[src/rtl/mod_updown_counter.sv]
// Up/down counter with programmable terminal count MAX.
// Supports clamped parallel load, wrap or one-shot halt, and a combinational terminal-count flag.
//
// Ports
//   clk      : clock, rising edge
//   rst      : synchronous active-high reset
//   en       : count enable
//   up       : 1 = increment, 0 = decrement
//   load     : parallel load strobe; din is clamped to MAX
//   din      : load value
//   one_shot : 1 = halt at terminal, 0 = wrap
//   q        : registered count, 0..MAX
//   tc       : terminal count, combinational
//   done     : registered one-shot completion flag
module mod_updown_counter #(
  parameter int unsigned      WIDTH = 4,
  parameter logic [WIDTH-1:0] MAX   = {WIDTH{1'b1}}
) (
  input  logic             clk,
  input  logic             rst,
  input  logic             en,
  input  logic             up,
  input  logic             load,
  input  logic [WIDTH-1:0] din,
  input  logic             one_shot,
  output logic [WIDTH-1:0] q,
  output logic             tc,
  output logic             done
);

  typedef enum logic {
    S_RUN  = 1'b0,
    S_HALT = 1'b1
  } state_t;

  localparam logic [WIDTH-1:0] ONE = WIDTH'(1);

  state_t           r_state;
  logic [WIDTH-1:0] r_q;
  logic             r_done;

  logic             w_term;
  logic [WIDTH-1:0] w_load_val;

  // Terminal depends on direction: top when rising, zero when falling.
  assign w_term     = up ? (r_q == MAX) : (r_q == '0);
  assign w_load_val = (din > MAX) ? MAX : din;

  always_ff @(posedge clk) begin
    if (rst) begin
      r_state <= S_RUN;
      r_q     <= '0;
      r_done  <= 1'b0;
    end else if (load) begin
      r_state <= S_RUN;
      r_q     <= w_load_val;
      r_done  <= 1'b0;
    end else begin
      unique case (r_state)
        S_RUN: begin
          if (en) begin
            if (!w_term) begin
              r_q <= up ? r_q + ONE : r_q - ONE;
            end else if (one_shot) begin
              r_state <= S_HALT;
              r_done  <= 1'b1;
            end else begin
              // Explicit wrap keeps the sequence modulo MAX+1
              // even when MAX is below the natural overflow.
              r_q <= up ? '0 : MAX;
            end
          end
        end
        S_HALT: begin
          r_q <= r_q;
        end
        default: begin
          r_state <= S_RUN;
        end
      endcase
    end
  end

  assign q    = r_q;
  assign done = r_done;
  assign tc   = en & ~r_done & ~load & w_term;

endmodule

[config.mk]
export PLATFORM = ihp-sg13g2
export DESIGN_NAME = mod_updown_counter
export DESIGN_NICKNAME = d
export VERILOG_FILES = /design/src/rtl/mod_updown_counter.sv
export SDC_FILE = /design/constraint.sdc
export NUM_CORES = 1
export LEC_CHECK = 0
export BUFFER_PORTS_ARGS = -buffer_cell sg13g2_buf_4
export CAP_MARGIN = 20
export CORE_AREA = 22 22 85 88
export CTS_CLUSTER_DIAMETER = 120
export DETAILED_ROUTE_END_ITERATION = 6
export DIE_AREA = 0 0 107 110
export GPL_ROUTABILITY_DRIVEN = 1
export HOLD_SLACK_MARGIN = 0.12
export PLACE_DENSITY = 0.44
export REMOVE_ABC_BUFFERS = 1
export SYNTH_ARGS = -nofsm -noshare
export SYNTH_HDL_FRONTEND = slang
export SYNTH_SLANG_ARGS = --single-unit
[constraint.sdc]
create_clock -name clk -period 1.2 [get_ports clk]
set_input_delay 0 -clock clk [delete_from_list [all_inputs] [get_ports clk]]
set_output_delay 0 -clock clk [all_outputs]
set_load 0.02 [all_outputs]
# Word level (Yosys, flattened, before mapping)
# Index checks and enable logic that the tools add are counted.
classes:
  addsub: 2
  multipliers: 0
  div: 0
  magnitude_cmp: 0
  eq_ne: 4
  shifts: 0
  muxes: 12
  n_bitwise: 6
  reduce_logical: 4
ops:
  columns: ["cell", "n"]
  rows:
  - ["4-bit two-way mux", 7]
  - ["1-bit two-way mux", 5]
  - ["4-bit by 1-bit adder with 4-bit output (second input constant)", 1]
  - ["4-bit equality test (second input constant)", 1]
  - ["4-bit zero test", 1]
  - ["4-bit != test (second input constant)", 1]
  - ["4-bit AND reduction", 1]
  - ["4-bit by 1-bit subtractor with 4-bit output (second input constant)", 1]
  - ["1-bit bitwise AND", 3]
  - ["3-bit != test (second input constant)", 1]
  - ["1-bit NOT", 3]
  - ["3-bit AND reduction", 1]
  - ["2-bit != test (second input constant)", 1]
  - ["2-bit OR reduction", 1]
word_totals:
  reg_bits: 6
  latchBits: 0
  ram_bits: 0
  romBits: 0
  inputBits: 10
  out_inout_bits: 6
  elab_cells: 31
  mem_count: 0

# Logic depth before layout (Yosys ltp)
# Gate-level depths: netlist (run 1).
logic_depth:
  word_depth: 6
  depth_mapped: 4
  mapped_depth_nobuf: 4

# Least setup slack after synthesis (run 1)
# No wires, ideal clock.
synth_path:
  kind: "reg-to-reg"
  start: "reg r_q[0], in the netlist q[0]"
  end: "reg r_q[3], in the netlist q[3]"
  setup_time_ps: 139
  arrival_ps: 876
  t_required_ps: 1061
  slack_ps: 185
  path_stages_with_launch: 5
  path_buffers: 0
  period_less_slack_ps: 1015
  path_cell_list: "dfrbpq_1 -> and4_2 -> a22oi_1 -> and4_1 -> nor4_1"
synth_between:
  elab_chain_len: 6
  word_cells_on_any_way: 12
  classes_between: "add/sub: 2; eq/ne: 2; mux: 6; reduce/logical: 2"
synth_rtl:
  columns: ["element", "line_no", "rtl"]
  rows:
  - ["start: declaration", "39", "logic [WIDTH-1:0] r_q;"]
  - ["start signal: assignment", "56", "r_q <= w_load_val;"]
  - ["start signal: assignment", "63", "r_q <= up ? r_q + ONE : r_q - ONE;"]
  - ["start signal: assignment", "70", "r_q <= up ? '0 : MAX;"]
  - ["4-bit by 1-bit subtractor with 4-bit output, or another cell as far along", "63", null]
  - ["4-bit two-way mux / 1-bit two-way mux (equally long branches)", "63, 46", null]
  - ["4-bit two-way mux", "62", "if (!w_term) begin"]
  - ["4-bit two-way mux", "61", "if (en) begin"]
  - ["4-bit two-way mux", "59", "unique case (r_state)"]
  - ["4-bit two-way mux", "54", "end else if (load) begin"]
# Parallel ways exist; a longest one is shown, timed or not. The select of a mux whose other input is x is not followed.
# A chain may end at the register's enable or synchronous reset.

# Final worst setup path (run 1)
layout_path:
  start: "reg r_q[2], in the netlist q[2]"
  end: "out tc"
layout_between:
  elab_chain_len: 3
  word_cells_on_any_way: 4
  classes_between: "eq/ne: 1; mux: 1; bitwise: 1; reduce/logical: 1"
layout_rtl:
  columns: ["element", "line_no", "rtl"]
  rows:
  - ["4-bit equality test / 4-bit zero test (equally long branches)", "46", "assign w_term = up ? (r_q == MAX) : (r_q == '0);"]
  - ["1-bit two-way mux *", "46", null]
  - ["1-bit bitwise AND *", "86", "assign tc = en & ~r_done & ~load & w_term;"]
  - ["end: declaration", "27", "output logic tc,"]
# Every way passes the cells marked *; elsewhere a longest branch is shown, timed or not.

==> metrics, run 1 <==
Non-Filler Cell Area, Final 0.001205 mm2; WP data required 1.20 ns; GPL Wtd Cong 0.4721; cell total after placement 82; hpwl dp 1629 um; Int Power 0.4018 mW; antenna violations before repair 0; core box area 0.004041 mm2; Metal4 WL 18 um; Metal3 wire len 867 um; switching power roughly 0.12 mW; Final Slew Violations 0; Layout Utilization 29.82%; PD cells approximately 430 mW/mm2; final cycle utilization of the critical path 89.74%; HP Class in -> reg; Seq/Total Area, Yosys 36.16%; Seq. cell area just under 300 um2; IO Port Bufs 15; pin count of the biggest net entering global routing 9; max-fanout violation count 0; Reg power frac 56.5%; clock sinks 6; DR top layer Metal4; setup tns final 0 ns; Clock Power Share slightly below 20%; WP data arrival 1.08 ns; Synth Warn # 1; pre-CTS worst setup slack 0.08243 ns; fin nets 102; Net Sw Frac around 23%; overall power 0.5207 mW; PnR worst setup slack 0.1232 ns; fin cells 90; RSZ-0062 raised after global routing false; status finished clean; ANT nets after route 0; share of cells above drive strength 1 between 20% and 30%; Max Root-Sink Buffers 2; DR vias/cell 5.456; # diodes 0; most common cell in the synthesized netlist nor3_1; area of the multi-input gates 484.4 um2; area overhead of the layout relative to synthesis 48.21%; Total GRT Usage 2.642%; Cell variety after synth 23; # DRC 0; final hold slack 0.1245 ns; root buffer cell buf_2; Tmin final ~1.1 ns; global-route wire length before repair 3254 um; Hold Fails Final Rpt 0; WL/cell 21.99 um; die area 0.01177 mm2; crit path kind reg -> out; Core Rows 17; Max Fanout on Critical Path 6; vias in the first global route 527; FF+latch count, synth 6; worst vdd rail ir drop 2523 uV; Yosys top cell by area dfrbpq_1; main area contributors after synthesis dfrbpq_1 36%, nor3_1 8.9%, o21ai_1 7.8%; worst-margin pin slew 0.2592 ns; Die H 110 um; TritonCTS Buffers 3; Mean Syn Cell Area 13.78 um2; Worst-Skew Late Latency 0.15 ns; drt pass-1 iters 4; clk slew on worst S/H paths 0.05 ns; clock skew 0.004472 ns; Initial DRC Count 43; tap cells 0; total grt overflow 0; IO Pins 16; fmax roughly 930 MHz; initial core utilization a little over 20%; top-area cell type share of the netlist area between 30% and 40%; top_reg_cell synth dfrbpq_1; most frequent cells after synthesis 8 x nor3_1, 7 x o21ai_1, 6 x dfrbpq_1, 6 x nor2b_1, 5 x inv_1; CTS HTree Levels 1; die width 107 um; final setup vio count 0; DP Area 0.001089 mm2; cells after synthesis 59; P_leak between 150 and 200 nW; Vias around 500; # Post-CTS Setup Buffers 0; Routed WL between 1500 and 2000 um; Comb power frac 24.2%; TritonCTS clock tree done; cell area after synthesis 812.9 um2; wl on Metal2 1094 um; count of max-cap constraint violations 0; filler cell count approximately 290; slew margin rel. 89.66%; crit path capture type output pin; Worst setup SP type register
## metal layers
| layer | vias to the layer above | track usage [%] |
|---|---|---|
| Metal5 | - | 0 |
| Metal4 | 0 | 0 |
| Metal1 | 273 | - |
| Metal2 | 212 | 6.781 |
| Metal3 | 6 | 4.076 |
## worst max-delay path, stage by stage, from the launching register on
cell      delay [ns]
dfrbpq_1        0.23
nor4_2          0.20
nor2b_1         0.16
a21oi_1         0.05
nor4_1          0.14
buf_4           0.15
## cells by family (layout without fill, tap and decap cells)
family          count (synthesis)  after routing  synth area share, %
buf+inv                         6             32                4.241
xor+xnor                        2              2                3.572
flops                           6              6                36.16
compound gates                 11             11                13.17
simple gates                   33             33                41.97
other cells                     1              6               0.8929
## area by class of cell
type                       instances  share of cell area [%]
sequential                         6                   24.40
clock buffer                       3                   2.259
tie                                6                   3.614
inverter                           5                   2.259
timing repair buffer              24                   27.26
multi-input combinational         46                   40.21
## state kept, by name (all words and copies together), names as in the netlist
register	cells
done	1
q	4
r_state	1
## timing repair
item | 4_1_cts | 5_1_grt
endpoints found under the hold margin | 3 | 1
endpoints found under the setup margin | 0 | 3
hold buffers | 4 | 1
gates resized for setup | 0 | 1
## placed cells by master (no fill, tap or decap), types with 2 or more instances in the layout
master / Yosys / routed
a21oi_1: 2 / 2
and2_1: 3 / 3
and4_1: 2 / 2
buf_1: 1 / 4
buf_2: 0 / 3
buf_4: 0 / 15
dfrbpq_1: 6 / 6
dlygate4sd3_1: 0 / 5
inv_1: 5 / 5
nor2b_1: 6 / 6
nor3_1: 8 / 7
nor4_1: 3 / 3
o21ai_1: 7 / 7
or2_1: 3 / 3
tiehi: 1 / 6
xnor2_1: 2 / 2
## path summary, 6_finish.rpt
| kind | end | slack, ns | startpoint | depth (start not counted) |
|---|---|---|---|---|
| setup / recovery | tc | 0.12 | q[2] | 5 |
| setup reg to reg | q[3] | 0.14 | q[2] | 4 |
| hold / removal | q[0] | 0.12 | load | 3 |
| hold reg to reg | r_state | 0.37 | r_state | 3 |
## power by group through the flow
stage          Sequential [mW]  Clock [mW]  Combinational (mW)
2_1_floorplan            0.308           0              0.0489
3_3_place_gp             0.297           0               0.117
3_5_place_dp             0.298           0               0.115
4_1_cts                  0.294       0.105               0.124
5_1_grt                  0.295       0.117               0.139
6_report                 0.294       0.100               0.126
Note: power is estimated with default switching activity, not from simulation.
==> run 2, diff against run 1 <==
--- a/config.mk
+++ b/config.mk
@@ -5,15 +5,17 @@
 export SDC_FILE = /design/constraint.sdc
 export NUM_CORES = 1
 export LEC_CHECK = 0
+export ABC_AREA = 1
 export BUFFER_PORTS_ARGS = -buffer_cell sg13g2_buf_4
 export CAP_MARGIN = 20
 export CORE_AREA = 22 22 85 88
+export CTS_BUF_LIST = sg13g2_buf_4 sg13g2_buf_8 sg13g2_buf_16
 export CTS_CLUSTER_DIAMETER = 120
 export DETAILED_ROUTE_END_ITERATION = 6
 export DIE_AREA = 0 0 107 110
 export GPL_ROUTABILITY_DRIVEN = 1
 export HOLD_SLACK_MARGIN = 0.12
-export PLACE_DENSITY = 0.44
+export PLACE_DENSITY = 0.46
 export REMOVE_ABC_BUFFERS = 1
 export SYNTH_ARGS = -nofsm -noshare
 export SYNTH_HDL_FRONTEND = slang
==> run 2 against run 1 <==
- die area is the same
- sequential power grew 2%
- power grew 11%
- wire length shrank 8.8%
- final area grew 4.4%
- global-route usage shrank 0.22 points
- via count shrank 5.9%
- critical path type unchanged
- critical endpoint unchanged
- highest routed layer unchanged
==> metrics, run 2 <==
initial core utilization 22.09% (+2.0 points); Mean Syn Cell Area 12.75 um2 (-7.4%); crit path kind reg -> out; slew margin rel. 93.18% (+3.5 points); # DRC 0 (unchanged); Initial DRC Count 13 (-70%); core box area 0.004041 mm2 (unchanged); status finished clean; Seq/Total Area, Yosys 32.93% (-3.2 points); PD cells 458.0 mW/mm2 (+6.0%); Largest register FFs 4 (unchanged); Worst setup SP type register; WP data arrival 0.97 ns (-0.11 ns); CTS HTree Levels 1 (unchanged); fmax 1034 MHz (+11%); filler cell count 291 (+1.4%); total grt overflow 0 (unchanged); main area contributors after synthesis dfrbpq_1 33%, nand2_1 9.8%, nand3_1 8.1%; top-area cell type share of the netlist area 32.93% (-3.2 points); Routed WL 1804 um (-8.8%); final cycle utilization of the critical path 80.62% (-9.1 points); WL/cell 18.41 um (-16%); clock sinks 6 (unchanged); Metal2 Resource Use GR 6.250% (-0.53 points); Worst-Skew Late Latency 0.16 ns (about the same); Synth Warn # 1 (unchanged); RSZ-0062 raised after global routing false; cell area after synthesis 892.7 um2 (+9.8%); IO Pins 16 (unchanged); die area 0.01177 mm2 (unchanged); wl on Metal2 928 um (-15%); Yosys top cell by area dfrbpq_1; FF+latch count, synth 6 (unchanged); clock skew 0.001750 ns (-0.002722 ns); Seq. cell area 293.9 um2 (unchanged); pin count of the biggest net entering global routing 9 (unchanged); setup tns final 0 ns (unchanged); Cell variety after synth 21 (-8.7%); Die H 110 um (unchanged); global-route wire length before repair 2966 um (-8.9%); # Post-CTS Setup Buffers 0 (unchanged); fin nets 110 (+7.8%); root buffer cell buf_4; Metal4 GRT Util 0% (unchanged); tap cells 0 (unchanged); Hold Fails Final Rpt 0 (unchanged); commonest non-fill, non-tap cell in the layout buf_4; Max Root-Sink Buffers 2 (unchanged); # diodes 0 (unchanged); Total GRT Usage 2.417% (-0.22 points); Max Fanout on Critical Path 8 (+2); cells after synthesis 70 (+19%); area overhead of the layout relative to synthesis 40.85%; ANT nets after route 0 (unchanged); drt pass-1 iters 3 (-1); worst-margin pin slew 0.1709 ns (-0.08823 ns); vias in the first global route 495 (-6.1%); P_leak 177.8 nW (-2.5%); Metal4 WL 16 um (-11%); crit path capture type output pin; top_reg_cell synth dfrbpq_1; leading cell types in the layout, fill and taps excluded 18 x buf_4, 12 x nand2_1, 8 x nand3_1; Vias 462 (-5.9%); most frequent cells after synthesis 12 x nand2_1, 8 x nand3_1, 7 x inv_1; TritonCTS Buffers 3 (unchanged); IO Port Bufs 15 (unchanged); die width 107 um (unchanged); TritonCTS clock tree done; antenna violations before repair 0 (unchanged); final setup vio count 0 (unchanged); Final Slew Violations 0 (unchanged); worst vdd rail ir drop 3998 uV (+58%); Metal3 wire len 859 um (-0.92%); area of the multi-input gates 515.3 um2 (+6.4%); DR vias/cell 4.714 (-14%); count of max-cap constraint violations 0 (unchanged); most common cell in the synthesized netlist nand2_1; share of cells above drive strength 1 31.63% (+7.2 points); PnR worst setup slack 0.2325 ns (+0.1094 ns); GPL Wtd Cong 0.4842 (+2.6%); HP Class in -> reg; Core Rows 17 (unchanged); grt peak-use layer Metal2; clk slew on worst S/H paths 0.03 ns (-0.02 ns); Tmin final 0.9675 ns (-0.1094 ns); Metal3 usage 3.694% (-0.38 points); pre-CTS worst setup slack 0.2760 ns (+0.1936 ns); max-fanout violation count 0 (unchanged); WP data required 1.20 ns (about the same); hpwl dp 1516 um (-6.9%)
==> run 2: through the flow <==
stage          hold slack, ns  utilization (%)  std cells  total power, mW  instance area [um2]
2_1_floorplan         0.04990                -         73           0.3754                890.9
3_3_place_gp           0.1498            27.62         89           0.4286                 1116
3_5_place_dp           0.1495            27.62         89           0.4284                 1116
4_1_cts                0.1230            31.12         98           0.5824                 1257
5_1_grt                0.1371            31.12         98           0.6092                 1257
6_report               0.1271            31.12         98           0.5759                 1257
==> run 2: routing by layer <==
metal	up-vias	part of all wire [%]
Metal1	276	-
Metal2	184	51
Metal3	2	48
Metal4	0	0.89
Metal5	-	0
==> run 2: final timing paths <==
path	start	to	slack, ns	cells past startpoint
worst max-delay path	q[0]	tc	0.23	6
worst min register to register	r_state	r_state	0.28	2
worst min-delay path	din[1]	q[1]	0.13	5
worst max register to register	q[0]	q[3]	0.27	7
==> run 2: kinds of logic after synthesis <==
logic type,share of synthesized area (%)
compound gates,10.77
xor+xnor,6.504
buf+inv,8.537
flops,32.93
other cells,0.8130
simple gates,40.45
==> run 2: layout make-up <==
cell class                      count  area share (%)
Clock buffer                        3           3.463
Inverter                            7           3.030
Multi-Input combinational cell     54           40.98
Sequential cell                     6           23.38
Tie cell                            6           3.463
Timing Repair Buffer               22           25.69
==> run 2: what timing repair did <==
action / CTS / global route
hold endpoints to repair: 6 / 0
resized for setup: 0 / 0
hold buffers: 6 / 0
==> run 2: critical path: stages, from the launching register on <==
cell and delay (ns):
dfrbpq_1 0.27, nand2_1 0.07, nand2b_2 0.11, nand2_2 0.04
inv_1 0.03, nor4_1 0.12, buf_4 0.15
==> run 2: where the power goes <==
group	internal, mW	switching, mW	total (mW)
clock network	0.0910	0.0482	0.139
logic	0.0713	0.0663	0.138
registers	0.287	0.0121	0.299
total	0.449	0.127	0.576
==> run 3, diff against run 2 <==
==> constraint.sdc (replaced) <==
create_clock -name clk -period 0.9 [get_ports clk]
set_input_delay 0 -clock clk [delete_from_list [all_inputs] [get_ports clk]]
set_output_delay 0 -clock clk [all_outputs]
set_load 0.02 [all_outputs]
==> run 3 against run 2 <==
- clock power increased by 39%
- sequential power grew 34%
- sequential cell count unchanged
- clock-buffer cell count unchanged
- register-to-register slack lost 0.25 ns
- wire length grew 8.1%
- final cell count rose by 10%
- sequential share of layout area fell by 1.6 points
- critical endpoint is now q[2]
- highest routed layer unchanged
==> metrics, run 3 (same netlist as run 2, synthesis figures left out) <==
max-fanout violation count 0 (unchanged); Max Root-Sink Buffers 2 (unchanged); area overhead of the layout relative to synthesis 54.88%; antenna violations before repair 0 (unchanged); worst vdd rail ir drop 4425 uV (+11%); crit path capture type register; total grt overflow 0 (unchanged); IO Pins 16 (unchanged); Worst R2R Start q[3]; WP data arrival 0.93 ns (-0.04 ns); fin cells 108 (+10%); Core Rows 17 (unchanged); clk slew on worst S/H paths 0.03 ns (about the same); global-route wire length before repair 3196 um (+7.8%); Initial DRC Count 13 (unchanged); tap cells 0 (unchanged); IO Port Bufs 15 (unchanged); most used cell, CP nand2_2; WP data required 0.94 ns (-0.26 ns); Seq. cell area 301.2 um2 (+2.5%); Critical Path Max Stage Delay 0.20 ns (-0.07 ns); HP Class in -> reg; initial core utilization 22.09% (unchanged); # DRC 0 (unchanged); Non-Filler Cell Area, Final 0.001383 mm2 (+10%); CP delay by family, top simple AND/OR/NAND/NOR gates; Max Fanout on Critical Path 5 (-3); CP bufs+invs 0 (-2); DP Area 0.001167 mm2 (+4.6%); CP Cell Sequence nor2_2 > nand3_1 > nand2_2 > nand2_2 > nand2_2 > nand2_2 > nand2_1 > a21oi_1; Die H 110 um (unchanged); area of the multi-input gates 549.8 um2 (+6.7%); WL/cell 18.06 um (-1.9%); filler cell count 289 (-0.69%); share of cells above drive strength 1 39.81% (+8.2 points); count of max-cap constraint violations 0 (unchanged); fmax about 1100 MHz; slew margin rel. 92.89% (-0.29 points); core box area 0.004041 mm2 (unchanged); clock sinks 6 (unchanged); RSZ-0062 raised after global routing true; crit path launch q[3]; cell total after placement 96 (+7.9%); setup tns final 0 ns (unchanged); P_leak 171.5 nW (-3.6%); overall power 0.8090 mW (+40%); DR vias/cell 4.667 (-1.0%); GPL Wtd Cong 0.4892 (+1.0%); Reg2Reg Setup Slack 0.02 ns (-0.25 ns); pin count of the biggest net entering global routing 9 (unchanged); vias in the first global route 553 (+12%); TritonCTS clock tree done; PD cells 585.1 mW/mm2 (+28%); CTS HTree Levels 1 (unchanged); root buffer cell buf_4; Worst-Skew Late Latency 0.16 ns (about the same); worst-margin pin slew 0.1783 ns (+0.007383 ns); final cycle utilization of the critical path 98.14%; Hold Fails Final Rpt 0 (unchanged); hpwl dp 1557 um (+2.7%); die width 107 um (unchanged); clock skew 0.0007905 ns (-0.0009598 ns); Worst setup SP type register; Tmin final slightly below 0.9 ns; fin nets 120 (+9.1%); die area 0.01177 mm2 (unchanged); leading cell types in the layout, fill and taps excluded 18 x buf_4, 10 x buf_1, 9 x nand2_1, 9 x nand2_2, 8 x nand3_1; drt pass-1 iters 4 (+1); Routed WL 1950 um (+8.1%); final setup vio count 0 (unchanged); # diodes 0 (unchanged); Vias 504 (+9.1%); ANT nets after route 0 (unchanged); commonest non-fill, non-tap cell in the layout buf_4; Final Slew Violations 0 (unchanged); TritonCTS Buffers 3 (unchanged); Total GRT Usage 2.570% (+0.15 points); Crit-path slowest cell dfrbpq_2; Largest register FFs 4 (unchanged); status finished clean; crit path kind reg -> reg; hold path start load
## run 3: cell count changes in the layout (fill, tap and decap cells not counted), sizes merged
cell | previous run | this run
buf | 19 | 28
dlygate4sd3 | 6 | 7
## run 3: final timing paths
kind | to | cells past startpoint
max | q[2] | 8
min | r_state | 4
max reg2reg | q[2] | 8
min reg2reg | r_state | 2
## run 3: per-stage QoR
| stage | utilization [%] | setup WS [ns] | hold WS, ns |
|---|---|---|---|
| after floorplan | - | 0.009710 | 0.04990 |
| after global placement | 28.87 | -0.004678 | 0.1531 |
| after detailed placement | 28.87 | -0.004933 | 0.1521 |
| after CTS | 33.32 | 0.005706 | 0.1471 |
| after global routing | 34.22 | -0.06173 | 0.1814 |
| final | 34.22 | 0.01670 | 0.1484 |
## run 3: metal layers
| metal | GRT usage [%] | vias to the layer above | wire, um |
|---|---|---|---|
| Metal5 | 0 | - | 0 |
| Metal2 | 6.577 | 203 | 1053 |
| Metal1 | - | 299 | - |
| Metal3 | 3.981 | 2 | 890 |
| Metal4 | 0 | 0 | 6 |
## run 3: worst min-delay path, cell delays in order
cell	delay [ns]
buf_4	0.07
inv_1	0.09
nand2b_1	0.08
nor2_1	0.04
## run 3: area by class of cell
type | count | area share [%]
flip-flops and latches | 6 | 21.78
inverters | 7 | 2.887
tie cells | 6 | 3.150
repair buffers | 32 | 29.27
clock buffers | 3 | 3.150
multi-input cells | 54 | 39.76
## run 3: power by group
group	internal [mW]	switching (mW)	total (mW)
combinational	0.113	0.101	0.214
sequential	0.387	0.0148	0.402
clock	0.122	0.0712	0.193
total	0.621	0.187	0.809
## run 3: timing repair
| action | CTS | global route |
|---|---|---|
| hold buffers | 7 | 0 |
| endpoints found under the hold margin | 6 | 0 |
| setup endpoints to repair | 5 | 5 |
| pin swaps | 1 | 7 |
| setup buffers | 0 | 2 |
| resized for setup | 6 | 6 |
